File: config.mk
export PLATFORM = ihp-sg13g2
export DESIGN_NAME = photon_gp_scheduler
export DESIGN_NICKNAME = d
export VERILOG_FILES = /design/src/rtl/photon_gp_scheduler.sv
export SDC_FILE = /design/constraint.sdc
export NUM_CORES = 1
export LEC_CHECK = 0
export ABC_AREA = 1
export BUFFER_PORTS_ARGS = -buffer_cell sg13g2_buf_2
export CORE_MARGIN = 20
export CORE_UTILIZATION = 47
export CTS_CLUSTER_SIZE = 4
export DETAILED_ROUTE_END_ITERATION = 10
export GPL_TIMING_DRIVEN = 0
export PLACE_DENSITY = 0.73
export SYNTH_ARGS = -nofsm -noshare
export SYNTH_HDL_FRONTEND = slang
export SYNTH_SLANG_ARGS = --single-unit
File: constraint.sdc
create_clock -name clk -period 1.1 [get_ports clk]
set_clock_uncertainty 0.15 [all_clocks]
set_input_delay 0 -clock clk [delete_from_list [all_inputs] [get_ports clk]]
set_output_delay 0 -clock clk [all_outputs]
set_load 0.05 [all_outputs]
File: src/rtl/photon_gp_scheduler.sv
`default_nettype none
// +----------------------------------------------------------------------------+
// | photon_gp_scheduler                                                        |
// | Per-tile arbiter and pair-index sequencer for the shared GP datapath.      |
// | Optional feature macro: PHOTON_SCHED_RR_EN (round-robin arbitration).      |
// | Revision: 1.0                                                              |
// +----------------------------------------------------------------------------+
module photon_gp_scheduler #(
  parameter int NUM_REQ = 3,
  parameter int ID_W    = 3,
  parameter int IDX_W   = 10
) (
  input  logic                 clk,
  input  logic                 rst,
  input  logic [NUM_REQ-1:0]   req_valid,
  input  logic [2*NUM_REQ-1:0] req_mode,
  output logic [NUM_REQ-1:0]   req_ready,
  input  logic                 gp_stall,
  output logic [1:0]           gp_mode,
  output logic                 gp_valid,
  output logic [IDX_W-1:0]     gp_idx,
  output logic                 gp_first,
  output logic                 gp_last,
  output logic                 done_valid,
  output logic [ID_W-1:0]      done_id,
  output logic                 busy
);

  typedef enum logic [1:0] {
    S_IDLE = 2'd0,
    S_RUN  = 2'd1,
    S_DONE = 2'd2
  } state_t;

  state_t           state_q, state_d;
  logic [1:0]       mode_q, mode_d;
  logic [ID_W-1:0]  id_q, id_d;
  logic [IDX_W-1:0] idx_q, idx_d;
  logic [IDX_W-1:0] limit_m1;

  logic             gnt_any;
  logic [ID_W-1:0]  gnt_id;
  logic [1:0]       gnt_mode;
  logic             accept;

`ifdef PHOTON_SCHED_RR_EN
  logic [ID_W-1:0]  last_q, last_d;

  // First pass looks above the last winner, second pass wraps to the bottom.
  always_comb begin
    gnt_any  = 1'b0;
    gnt_id   = '0;
    gnt_mode = 2'b00;
    for (int i = 0; i < NUM_REQ; i++) begin
      if (!gnt_any && req_valid[i] && (i > int'(last_q))) begin
        gnt_any  = 1'b1;
        gnt_id   = ID_W'(i);
        gnt_mode = req_mode[2*i +: 2];
      end
    end
    for (int i = 0; i < NUM_REQ; i++) begin
      if (!gnt_any && req_valid[i]) begin
        gnt_any  = 1'b1;
        gnt_id   = ID_W'(i);
        gnt_mode = req_mode[2*i +: 2];
      end
    end
  end
`else
  always_comb begin
    gnt_any  = 1'b0;
    gnt_id   = '0;
    gnt_mode = 2'b00;
    for (int i = 0; i < NUM_REQ; i++) begin
      if (!gnt_any && req_valid[i]) begin
        gnt_any  = 1'b1;
        gnt_id   = ID_W'(i);
        gnt_mode = req_mode[2*i +: 2];
      end
    end
  end
`endif

  assign accept    = (state_q == S_IDLE) && !rst && gnt_any;
  assign req_ready = accept ? (NUM_REQ'(1) << gnt_id) : '0;

  always_comb begin
    case (mode_q)
      2'b01:   limit_m1 = IDX_W'(31);
      2'b10:   limit_m1 = IDX_W'(79);
      default: limit_m1 = IDX_W'(255);
    endcase
  end

  assign busy       = (state_q != S_IDLE);
  assign gp_valid   = (state_q == S_RUN) && !gp_stall;
  assign gp_first   = gp_valid && (idx_q == '0);
  assign gp_last    = gp_valid && (idx_q == limit_m1);
  assign gp_idx     = idx_q;
  assign gp_mode    = mode_q;
  assign done_valid = (state_q == S_DONE);
  assign done_id    = done_valid ? id_q : '0;

  always_comb begin
    state_d = state_q;
    mode_d  = mode_q;
    id_d    = id_q;
    idx_d   = idx_q;
`ifdef PHOTON_SCHED_RR_EN
    last_d  = last_q;
`endif
    case (state_q)
      S_IDLE: begin
        if (accept) begin
          mode_d  = gnt_mode;
          id_d    = gnt_id;
          idx_d   = '0;
`ifdef PHOTON_SCHED_RR_EN
          last_d  = gnt_id;
`endif
          // A null job skips RUN and completes on the following cycle.
          state_d = (gnt_mode != 2'b00) ? S_RUN : S_DONE;
        end
      end
      S_RUN: begin
        if (gp_valid) begin
          if (gp_last) begin
            state_d = S_DONE;
            idx_d   = '0;
          end else begin
            idx_d   = idx_q + IDX_W'(1);
          end
        end
      end
      S_DONE:  state_d = S_IDLE;
      default: state_d = S_IDLE;
    endcase
  end

  always_ff @(posedge clk) begin
    if (rst) begin
      state_q <= S_IDLE;
      mode_q  <= 2'b00;
      id_q    <= '0;
      idx_q   <= '0;
`ifdef PHOTON_SCHED_RR_EN
      last_q  <= ID_W'(NUM_REQ - 1);
`endif
    end else begin
      state_q <= state_d;
      mode_q  <= mode_d;
      id_q    <= id_d;
      idx_q   <= idx_d;
`ifdef PHOTON_SCHED_RR_EN
      last_q  <= last_d;
`endif
    end
  end

endmodule
`default_nettype wire

==> results.py, run 1 <==
metrics = {
    "floorplanning": {
        "dieArea_um2": 10500,
        "ios": 35,
        "die_h_um": 103,
        "core_um2": 3510,
        "die_w_um": 103,
        "std_cell_rows": 15,
        "tap_cells": 0,
        "initial_core_util_pct": 52.4,
    },
    "drt": {
        "wl_metal3_mm": 1.84,
        "ant_nets": 0,
        "wl_metal2_mm": 2.50,
        "drt_iter0_drc": 92,
        "route.metal4.wl_um": 290,
        "wirelength_mm": 4.65,
        "viasPerCell": 5.11,
        "dr.pass1.iters": 4,
        "vias": 1200,
        "wire_per_inst_um": 19.8,
        "post-route-drc-count": 0,
    },
    "place": {
        "post-place-ws_ns": -0.315,
        "io_buffer_count": 33,
        "dp.final_hpwl_mm": 3.12,
        "gp_congestion": 0.565,
        "dp_cells": 193,
        "place_area_um2": 2300,
    },
    "job": {
        "cap_violations": 0,
    },
    "clocking": {
        "numCtsBuffers": 5,
        "ctsHtreeMaxLevel": 2,
        "clockBufferDepth": 2,
        "path_clk_slew_ns": 0.06,
        "worstSkewPairLatency_ns": 0.19,
        "root_buffer": "buf_2",
        "cts_tree": "built",
        "cts_sinks": 16,
    },
    "timing": {
        "fmax_ghz": 0.784,
        "hold_viol_final": 0,
        "worst_slack_ns": -0.175,
        "period_share_pct": 116,
        "drv_fanout": 0,
        "rsz0062_at_grt": "yes",
        "setup_violations": 17,
        "maxSlewHeadroom_pct": 93.8,
        "hold-worst-slack_ns": 0.00572,
        "tightest_slew_ns": 0.155,
        "final_max_slew_viol_count": 0,
        "period_minus_slack_ns": 1.28,
    },
    "yosys": {
        "seq_area_frac_synth_pct": 42.6,
        "synth_top_area_share_pct": 42.6,
        "synth_top_area_cell": "dfrbpq_1",
        "yosys_warnings": 1,
        "ys.flop_type": "dfrbpq_1",
        "synth.area.top_cells": "dfrbpq_1 43%, nand2_1 11%, nor2_1 7.9%",
        "syn-instance-count": 144,
        "ys_types": 26,
        "syn_avg_cell_area_um2": 12.8,
        "ys_ff_latch": 16,
        "syn_area_um2": 1840,
    },
    "finish": {
        "drive_gt1_share_pct": 36.6,
        "fillers": 151,
        "n_antenna_cell": 0,
        "layout_commonest_cell": "buf_2",
        "finish.net_count": 246,
        "area.growth.synth_to_final_pct": 58.0,
        "fin_cells": 235,
        "layout_common_cells": "36 x buf_2, 23 x buf_1, 22 x nand2_1, 17 x inv_1, 16 x tiehi",
        "post-route-cell-area_um2": 2900,
    },
    "setup_path": {
        "arrival_ns": 1.18,
        "path_cells": "buf_1 -> nor3_2 -> nand2_2 -> nand2_2 -> buf_8 -> buf_1 -> nand3_1 -> a21oi_1 -> nand2b_1 -> nor2_1",
        "required_ns": 1.01,
        "startpoint_type": "flop",
        "crit_type": "reg2reg",
        "path_buf_inv": 3,
        "cpPeakStageDelay_ns": 0.22,
        "endpoint_kind": "flop",
        "cpLargestDelayFamily": "simple AND/OR/NAND/NOR gates",
        "worstPathMaxFanout": 5,
        "critPathSlowestCell": "dfrbpq_2",
    },
    "power_and_ir_drop": {
        "power_density_nw_per_um2": 516,
        "clkPwrFrac_pct": 17.3,
        "intPower_uw": 1120,
        "leakagePower_uw": 0.0617,
        "seq_power_share_pct": 56.8,
        "netSwitchingFraction_pct": 25.5,
        "peakVddDrop_uv": 4920,
        "p_sw_uw": 382,
        "power_frac_comb_pct": 26.0,
    },
    "global_routing": {
        "antenna_found_initial": 0,
        "grt_overflow": 0,
        "grt_max_degree": 8,
        "grt_pass1_wl_mm": 6.93,
        "grt_pass1_vias": 1103,
        "grt_use_total_pct": 5.98,
    },
    "run_status": {
        "status": "finished, violations left",
        "violations": "negative setup slack",
    },
    "hold_path": {
        "hold_class": "in2reg",
    },
}
-- final timing paths --
path	start	end	slack, ns	depth (start not counted)
max	state_q[0]	gp_idx[4]	-0.18	10
max reg2reg	state_q[0]	gp_idx[4]	-0.18	10
min	req_valid[0]	gp_mode[1]	0.006	5
min reg2reg	id_q[0]	id_q[0]	0.18	1
-- kinds of logic after synthesis --
family	synth area share, %
simple gates	37.8
compound gates	9.28
buf+inv	7.90
flops	42.6
xor+xnor	1.58
other cells	0.790
-- stage by stage --
step,util (%),power (uW),setup TNS [ns]
final,82.7,1500,-1.87
after global routing,82.7,1560,-3.12
after CTS,77.8,1450,-1.06
after detailed placement,65.4,1120,-2.36
after global placement,65.2,1110,-1.49
after floorplan,-,1040,-0.619
-- registers in the layout, indices dropped and copies added (netlist names) --
| signal | flops |
|---|---|
| gp_idx | 10 |
| gp_mode | 2 |
| id_q | 2 |
| state_q | 2 |
-- synth_stat cells (all sizes together), types with 2 or more instances --
master	count
xnor2	2
dfrbpq	16
inv	24
nand4	2
nor2	23
a21oi	9
a21o	3
nor2b	3
nor3	3
nand2b	4
nand2	33
nand3	7
and3	3
and2	2
o21ai	5
-- power by group through the flow --
stage	Clock, uW	Sequential (uW)	Combinational (uW)
global placement	0	862	250
global route	289	854	416
floorplan	0	889	149
finish	259	851	389
CTS	269	850	326
detailed placement	0	863	255
-- tightest hold or removal path, delay by kind of cell --
family | cells | cell delay [ns]
AO/OA/AOI/OAI | 1 | 0.08
AND/OR/NAND/NOR | 2 | 0.10
buffers and inverters | 2 | 0.10
-- final cells by class --
| type | count | area, um^2 | area share, % |
|---|---|---|---|
| Buffer | 1 | 7.26 | 0.250 |
| Clock buffer | 8 | 67.1 | 2.31 |
| Inverter | 24 | 172 | 5.93 |
| Multi-Input combinational cell | 101 | 965 | 33.2 |
| Sequential cell | 16 | 795 | 27.4 |
| Tie cell | 17 | 123 | 4.25 |
| Timing Repair Buffer | 68 | 775 | 26.7 |
-- routing by layer --
metal,global-route usage (%),vias up,share of wire [%]
Metal1,-,629,-
Metal2,16.4,517,54
Metal3,8.58,50,40
Metal4,0,4,6.2
Metal5,0,-,0.39
-- timing repair --
item | 4_1_cts | 5_1_grt
setup buffers | 21 | 8
pin swaps | 9 | 9
endpoints found under the setup margin | 14 | 22
endpoints found under the hold margin | 11 | 0
hold buffers | 7 | 0
resized for setup | 18 | 26
(Power assumes the default switching activity.)
==> run 2, diff against run 1 <==
--- a/config.mk
+++ b/config.mk
@@ -7,12 +7,15 @@
 export LEC_CHECK = 0
 export ABC_AREA = 1
 export BUFFER_PORTS_ARGS = -buffer_cell sg13g2_buf_2
+export CELL_PAD_IN_SITES_DETAIL_PLACEMENT = 0
+export CELL_PAD_IN_SITES_GLOBAL_PLACEMENT = 1
 export CORE_MARGIN = 20
-export CORE_UTILIZATION = 47
+export CORE_UTILIZATION = 34
 export CTS_CLUSTER_SIZE = 4
 export DETAILED_ROUTE_END_ITERATION = 10
 export GPL_TIMING_DRIVEN = 0
-export PLACE_DENSITY = 0.73
+export PLACE_DENSITY = 0.71
+export SLEW_MARGIN = 0
 export SYNTH_ARGS = -nofsm -noshare
 export SYNTH_HDL_FRONTEND = slang
 export SYNTH_SLANG_ARGS = --single-unit
==> constraint.sdc (replaced) <==
create_clock -name clk -period 1.1 [get_ports clk]
set_clock_uncertainty 0.15 [all_clocks]
set_input_delay 0 -clock clk [delete_from_list [all_inputs] [get_ports clk]]
set_output_delay 0 -clock clk [all_outputs]
set_load 0.02 [all_outputs]
==> run 2 against run 1 <==
  * The run still ends with negative setup slack unresolved
  * Sequential power is 0.5% higher
  * Via count is 5.1% lower
  * Critical path depth is 1 lower
  * Non-clock buffer count is 3 higher
  * Combinational power is 20% lower
  * Wire length is 0.86% lower
  * Power is 1.5% lower
  * Sequential share of layout area is 0.24 points higher
  * Count of clock-buffer cells in the layout is 2 lower
  * Critical path type unchanged
  * Largest cell class unchanged
  * Largest power group unchanged
  * Highest routed layer is now Metal4
==> results.py, run 2 (synthesis gave the netlist of run 1 again) <==
metrics = {
    "run_status": {
        "status": "finished, violations left",
        "violations": "negative setup slack",
    },
    "drt": {
        "wl_metal2_mm": 2.56,
        "post-route-drc-count": 0,
        "wirelength_mm": 4.61,
        "ant_nets": 0,
        "wire_per_inst_um": 19.5,
        "route.metal4.wl_um": 48,
        "wl_metal3_mm": 2.00,
        "viasPerCell": 4.83,
        "dr.pass1.iters": 4,
        "vias": 1139,
        "drt_iter0_drc": 47,
    },
    "setup_path": {
        "rr_worst_depth": 9,
        "r2r_end": "gp_idx[6]",
        "r2r_start": "state_q[0]",
        "arrival_ns": 1.14,
        "critPathLaunch": "state_q[0]",
        "crit_type": "reg2reg",
        "startpoint_type": "flop",
        "r2r_slack_ns": -0.12,
        "required_ns": 1.02,
        "worstPathMaxFanout": 3,
        "endpoint_kind": "flop",
    },
    "floorplanning": {
        "die_w_um": 114,
        "dieArea_um2": 12900,
        "initial_core_util_pct": 37.0,
        "tap_cells": 0,
        "std_cell_rows": 18,
        "die_h_um": 114,
        "core_um2": 4960,
        "ios": 35,
    },
    "finish": {
        "n_antenna_cell": 0,
        "drive_gt1_share_pct": 32.6,
        "largest_register_ffs": 10,
        "layout_common_cells": "34 x buf_2, 26 x nand2_1, 22 x buf_1, 17 x inv_1, 16 x tiehi",
        "layout_commonest_cell": "buf_2",
        "area.growth.synth_to_final_pct": 56.7,
        "utilization_pct": 58.0,
        "finish.net_count": 249,
    },
    "global_routing": {
        "grt_overflow": 0,
        "grt_max_degree": 9,
        "grt_pass1_vias": 1121,
        "grt_pass1_wl_mm": 7.16,
        "antenna_found_initial": 0,
        "grt_use_total_pct": 5.18,
    },
    "power_and_ir_drop": {
        "fin_total_pwr_uw": 1480,
        "peakVddDrop_uv": 2600,
        "power_density_nw_per_um2": 513,
        "leakagePower_uw": 0.147,
    },
    "clocking": {
        "clockBufferDepth": 2,
        "cts_sinks": 16,
        "root_buffer": "buf_4",
        "ctsHtreeMaxLevel": 2,
        "path_clk_slew_ns": 0.04,
        "worstSkewPairLatency_ns": 0.18,
        "cts_tree": "built",
        "numCtsBuffers": 5,
    },
    "timing": {
        "rsz0062_at_grt": "yes",
        "worst_slack_ns": -0.118,
        "period_minus_slack_ns": 1.22,
        "hold-worst-slack_ns": 0.0245,
        "fmax_ghz": 0.821,
        "tightest_slew_ns": 0.150,
        "setup_violations": 11,
        "drv_fanout": 0,
        "final_max_slew_viol_count": 0,
        "hold_viol_final": 0,
        "period_share_pct": 111,
        "maxSlewHeadroom_pct": 94.0,
    },
    "place": {
        "io_buffer_count": 33,
        "post-place-ws_ns": -0.333,
        "gp_congestion": 0.544,
        "dp.final_hpwl_mm": 3.39,
    },
    "hold_path": {
        "hold_class": "in2reg",
        "min_path_cells": 4,
        "whs_endpoint": "gp_mode[1]",
        "hold_start": "req_mode[3]",
    },
    "job": {
        "cap_violations": 0,
    },
}
-- run 2: changes by cell type in the layout (fill, tap and decap cells not counted), sizes merged --
cell	delta
dlygate4sd3	+5
buf	-4
-- run 2: where the power goes --
group | switching (uW) | total [uW] | internal, uW
Combinational | 162 | 311 | 149
Clock | 135 | 311 | 176
Sequential | 22.2 | 855 | 833
-- run 2: layer usage --
layer / global-route usage [%] / vias up / share of wire (%)
Metal4: 0 / 0 / 1.0
Metal5: 0 / - / 0
Metal2: 13.2 / 492 / 56
Metal3: 8.15 / 14 / 43
Metal1: - / 633 / -
-- run 2: worst max-delay path by stage --
stage	end	slack, ns	depth (start not counted)
floorplan	gp_idx[9]	-0.04	8
global placement	gp_idx[8]	-0.24	9
detailed placement	gp_idx[6]	-0.33	11
CTS	gp_first	-0.11	8
global route	state_q[0]	-0.20	10
finish	gp_idx[6]	-0.12	9
-- run 2: through the flow --
step           cells  setup TNS [ns]  area [um^2]
4_1_cts          225          -0.921         2720
2_1_floorplan    159          -0.180         1960
3_3_place_gp     192           -1.69         2260
5_1_grt          236           -2.13         2880
6_report         236          -0.827         2880
3_5_place_dp     193           -2.31         2270
-- run 2: layout make-up --
class                           count  area [um^2]
Timing Repair Buffer               71          767
Inverter                           24          161
Clock buffer                        6         79.8
Sequential cell                    16          795
Multi-Input combinational cell    101          945
Tie cell                           17          123
Fill cell                         293         2080
Buffer                              1         7.26
-- run 2: critical path, cell delays in order, from the launching register on --
cell and delay [ns]:
dfrbpq_2 0.21, nor3_2 0.13, nand2_2 0.11, nand2_2 0.06, buf_1 0.08, nand3_1 0.11, buf_2 0.12, nand2_1 0.04
nand2b_1 0.07, nor2_1 0.03
-- run 2: repair_timing --
item / CTS / global route
setup endpoints to repair: 14 / 19
resized for setup: 18 / 12
setup buffers: 14 / 15
endpoints found under the hold margin: 9 / 0
hold buffers: 12 / 0
pin swaps: 9 / 11
==> run 3, diff against run 2 <==
--- a/config.mk
+++ b/config.mk
@@ -10,11 +10,11 @@
 export CELL_PAD_IN_SITES_DETAIL_PLACEMENT = 0
 export CELL_PAD_IN_SITES_GLOBAL_PLACEMENT = 1
 export CORE_MARGIN = 20
-export CORE_UTILIZATION = 34
+export CORE_UTILIZATION = 38
 export CTS_CLUSTER_SIZE = 4
 export DETAILED_ROUTE_END_ITERATION = 10
 export GPL_TIMING_DRIVEN = 0
-export PLACE_DENSITY = 0.71
+export PLACE_DENSITY = 0.76
 export SLEW_MARGIN = 0
 export SYNTH_ARGS = -nofsm -noshare
 export SYNTH_HDL_FRONTEND = slang
==> constraint.sdc (replaced) <==
create_clock -name clk -period 1.27 [get_ports clk]
set_clock_uncertainty 0.15 [all_clocks]
set_input_delay 0 -clock clk [delete_from_list [all_inputs] [get_ports clk]]
set_output_delay 0 -clock clk [all_outputs]
set_load 0.02 [all_outputs]
==> run 3 against run 2 <==
  * The run now ends clean
  * First-iteration DRC count rose by 13%
  * Final cell count fell by 9.3%
  * Sequential share of layout area rose by 3.7 points
  * Die area fell by 6.9%
  * Wire length fell by 8.4%
  * Register-to-register slack improved by 0.20 ns
  * Sequential power fell by 14%
  * Largest cell class unchanged
  * Highest routed layer unchanged
==> results.py, run 3 (synthesis gave the netlist of run 1 again) <==
metrics = {
    "global_routing": {
        "grt_pass1_vias": 1030,
        "grt_overflow": 0,
        "grt_pass1_wl_mm": 6.46,
        "grt_use_total_pct": 5.03,
        "grt_max_degree": 9,
        "antenna_found_initial": 0,
    },
    "hold_path": {
        "min_path_cells": 5,
        "hold_class": "in2reg",
        "hold_start": "rst",
        "whs_endpoint": "gp_mode[1]",
    },
    "place": {
        "io_buffer_count": 33,
        "gp_congestion": 0.499,
        "dp.final_hpwl_mm": 3.32,
        "dp_cells": 193,
    },
    "drt": {
        "viasPerCell": 4.79,
        "wirelength_mm": 4.22,
        "drt_iter0_drc": 53,
        "route.metal4.wl_um": 41,
        "wl_metal3_mm": 1.75,
        "vias": 1026,
        "wl_metal2_mm": 2.43,
        "ant_nets": 0,
        "wire_per_inst_um": 19.7,
        "dr.pass1.iters": 4,
        "post-route-drc-count": 0,
    },
    "setup_path": {
        "endpoint_kind": "flop",
        "critPathSlowestCell": "dlygate4sd3_1",
        "r2r_slack_ns": 0.08,
        "cpLargestDelayFamily": "buffers and inverters",
        "r2r_end": "gp_idx[6]",
        "crit_type": "in2reg",
        "crit_top_cell": "dlygate4sd3_1",
        "arrival_ns": 1.12,
        "r2r_start": "gp_idx[1]",
        "worstPathMaxFanout": 3,
        "cpPeakStageDelay_ns": 0.40,
        "required_ns": 1.18,
        "startpoint_type": "input port",
        "path_buf_inv": 4,
        "path_cells": "dlygate4sd3_1 -> buf_2 -> nand2_1 -> inv_1 -> a21oi_1 -> dlygate4sd3_1 -> o21ai_1",
        "rr_worst_depth": 9,
    },
    "clocking": {
        "ctsHtreeMaxLevel": 2,
        "clockBufferDepth": 2,
        "worstSkewPairLatency_ns": 0.20,
        "cts_sinks": 16,
        "numCtsBuffers": 5,
        "root_buffer": "buf_2",
        "path_clk_slew_ns": 0.05,
        "cts_tree": "built",
    },
    "power_and_ir_drop": {
        "seq_power_share_pct": 65.0,
        "power_density_nw_per_um2": 447,
        "peakVddDrop_uv": 4430,
        "netSwitchingFraction_pct": 22.1,
        "clkPwrFrac_pct": 16.7,
        "leakagePower_uw": 0.127,
        "power_frac_comb_pct": 18.3,
        "intPower_uw": 884,
        "p_sw_uw": 251,
    },
    "timing": {
        "setup_violations": 0,
        "rsz0062_at_grt": "yes",
        "drv_fanout": 0,
        "fmax_ghz": 0.829,
        "tightest_slew_ns": 0.191,
        "final_max_slew_viol_count": 0,
        "maxSlewHeadroom_pct": 92.4,
        "period_minus_slack_ns": 1.21,
        "hold-worst-slack_ns": 0.00986,
        "hold_viol_final": 0,
        "period_share_pct": 94.9,
    },
    "finish": {
        "area.growth.synth_to_final_pct": 38.2,
        "drive_gt1_share_pct": 29.0,
        "finish.net_count": 228,
        "layout_common_cells": "37 x buf_2, 28 x nand2_1, 20 x inv_1, 18 x nor2_1, 16 x tiehi",
        "fillers": 282,
        "n_antenna_cell": 0,
        "ff_latch_area_um2": 795,
        "layout_commonest_cell": "buf_2",
        "utilization_pct": 57.2,
        "multi_input_area_um2": 916,
        "fin_cells": 214,
        "largest_register_ffs": 10,
    },
    "job": {
        "cap_violations": 0,
    },
    "floorplanning": {
        "die_h_um": 110,
        "std_cell_rows": 17,
        "tap_cells": 0,
        "initial_core_util_pct": 41.4,
        "dieArea_um2": 12000,
        "core_um2": 4440,
        "ios": 35,
        "die_w_um": 110,
    },
    "run_status": {
        "status": "finished, final reports clean",
    },
}
[run 3: area by class of cell]
type	instances	area share [%]
repair buffers	50	20.0
multi-input cells	101	36.1
plain buffers	1	0.286
tie cells	17	4.86
clock buffers	5	1.79
flip-flops and latches	16	31.3
inverters	24	5.71
[run 3: worst min-delay path: stages]
cell     delay, ns
buf_2         0.07
nor3_2        0.05
nand2_2       0.04
buf_1         0.10
o21ai_1       0.07
[run 3: what timing repair did]
item / CTS / global route
setup buffers: 3 / 6
resized for setup: 2 / 14
setup endpoints to repair: 9 / 7
pin swaps: 3 / 6
hold buffers: 7 / 0
hold endpoints to repair: 13 / 0
[run 3: through the flow]
| step | area, um^2 | worst slack (ns) | TNS, ns | total power (uW) |
|---|---|---|---|---|
| finish | 2540 | 0.0644 | 0 | 1140 |
| global route | 2540 | -0.0354 | -0.140 | 1190 |
| CTS | 2440 | 0.0128 | 0 | 1130 |
| detailed placement | 2250 | -0.151 | -0.613 | 922 |
| global placement | 2250 | -0.0244 | -0.0965 | 916 |
| floorplan | 1950 | 0.0587 | 0 | 852 |
[run 3: power by group through the flow]
stage / registers [uW] / logic (uW) / clock network (uW)
CTS: 734 / 201 / 197
global placement: 743 / 174 / 0
floorplan: 749 / 103 / 0
finish: 738 / 208 / 190
global route: 740 / 231 / 219
detailed placement: 743 / 179 / 0
[run 3: worst max path at each step]
stage | to | from | depth (start not counted) | slack, ns
after detailed placement | gp_idx[6] | state_q[0] | 10 | -0.15
after floorplan | gp_idx[4] | state_q[0] | 9 | 0.06
final | gp_mode[0] | req_valid[2] | 7 | 0.06
after global routing | gp_last | state_q[0] | 9 | -0.04
after CTS | gp_idx[6] | state_q[1] | 10 | 0.01
after global placement | gp_idx[5] | state_q[0] | 9 | -0.02
[run 3: routing by layer]
metal	share of wire (%)	track usage, %
Metal5	0	0
Metal4	0.97	0
Metal2	58	13.3
Metal3	41	7.51
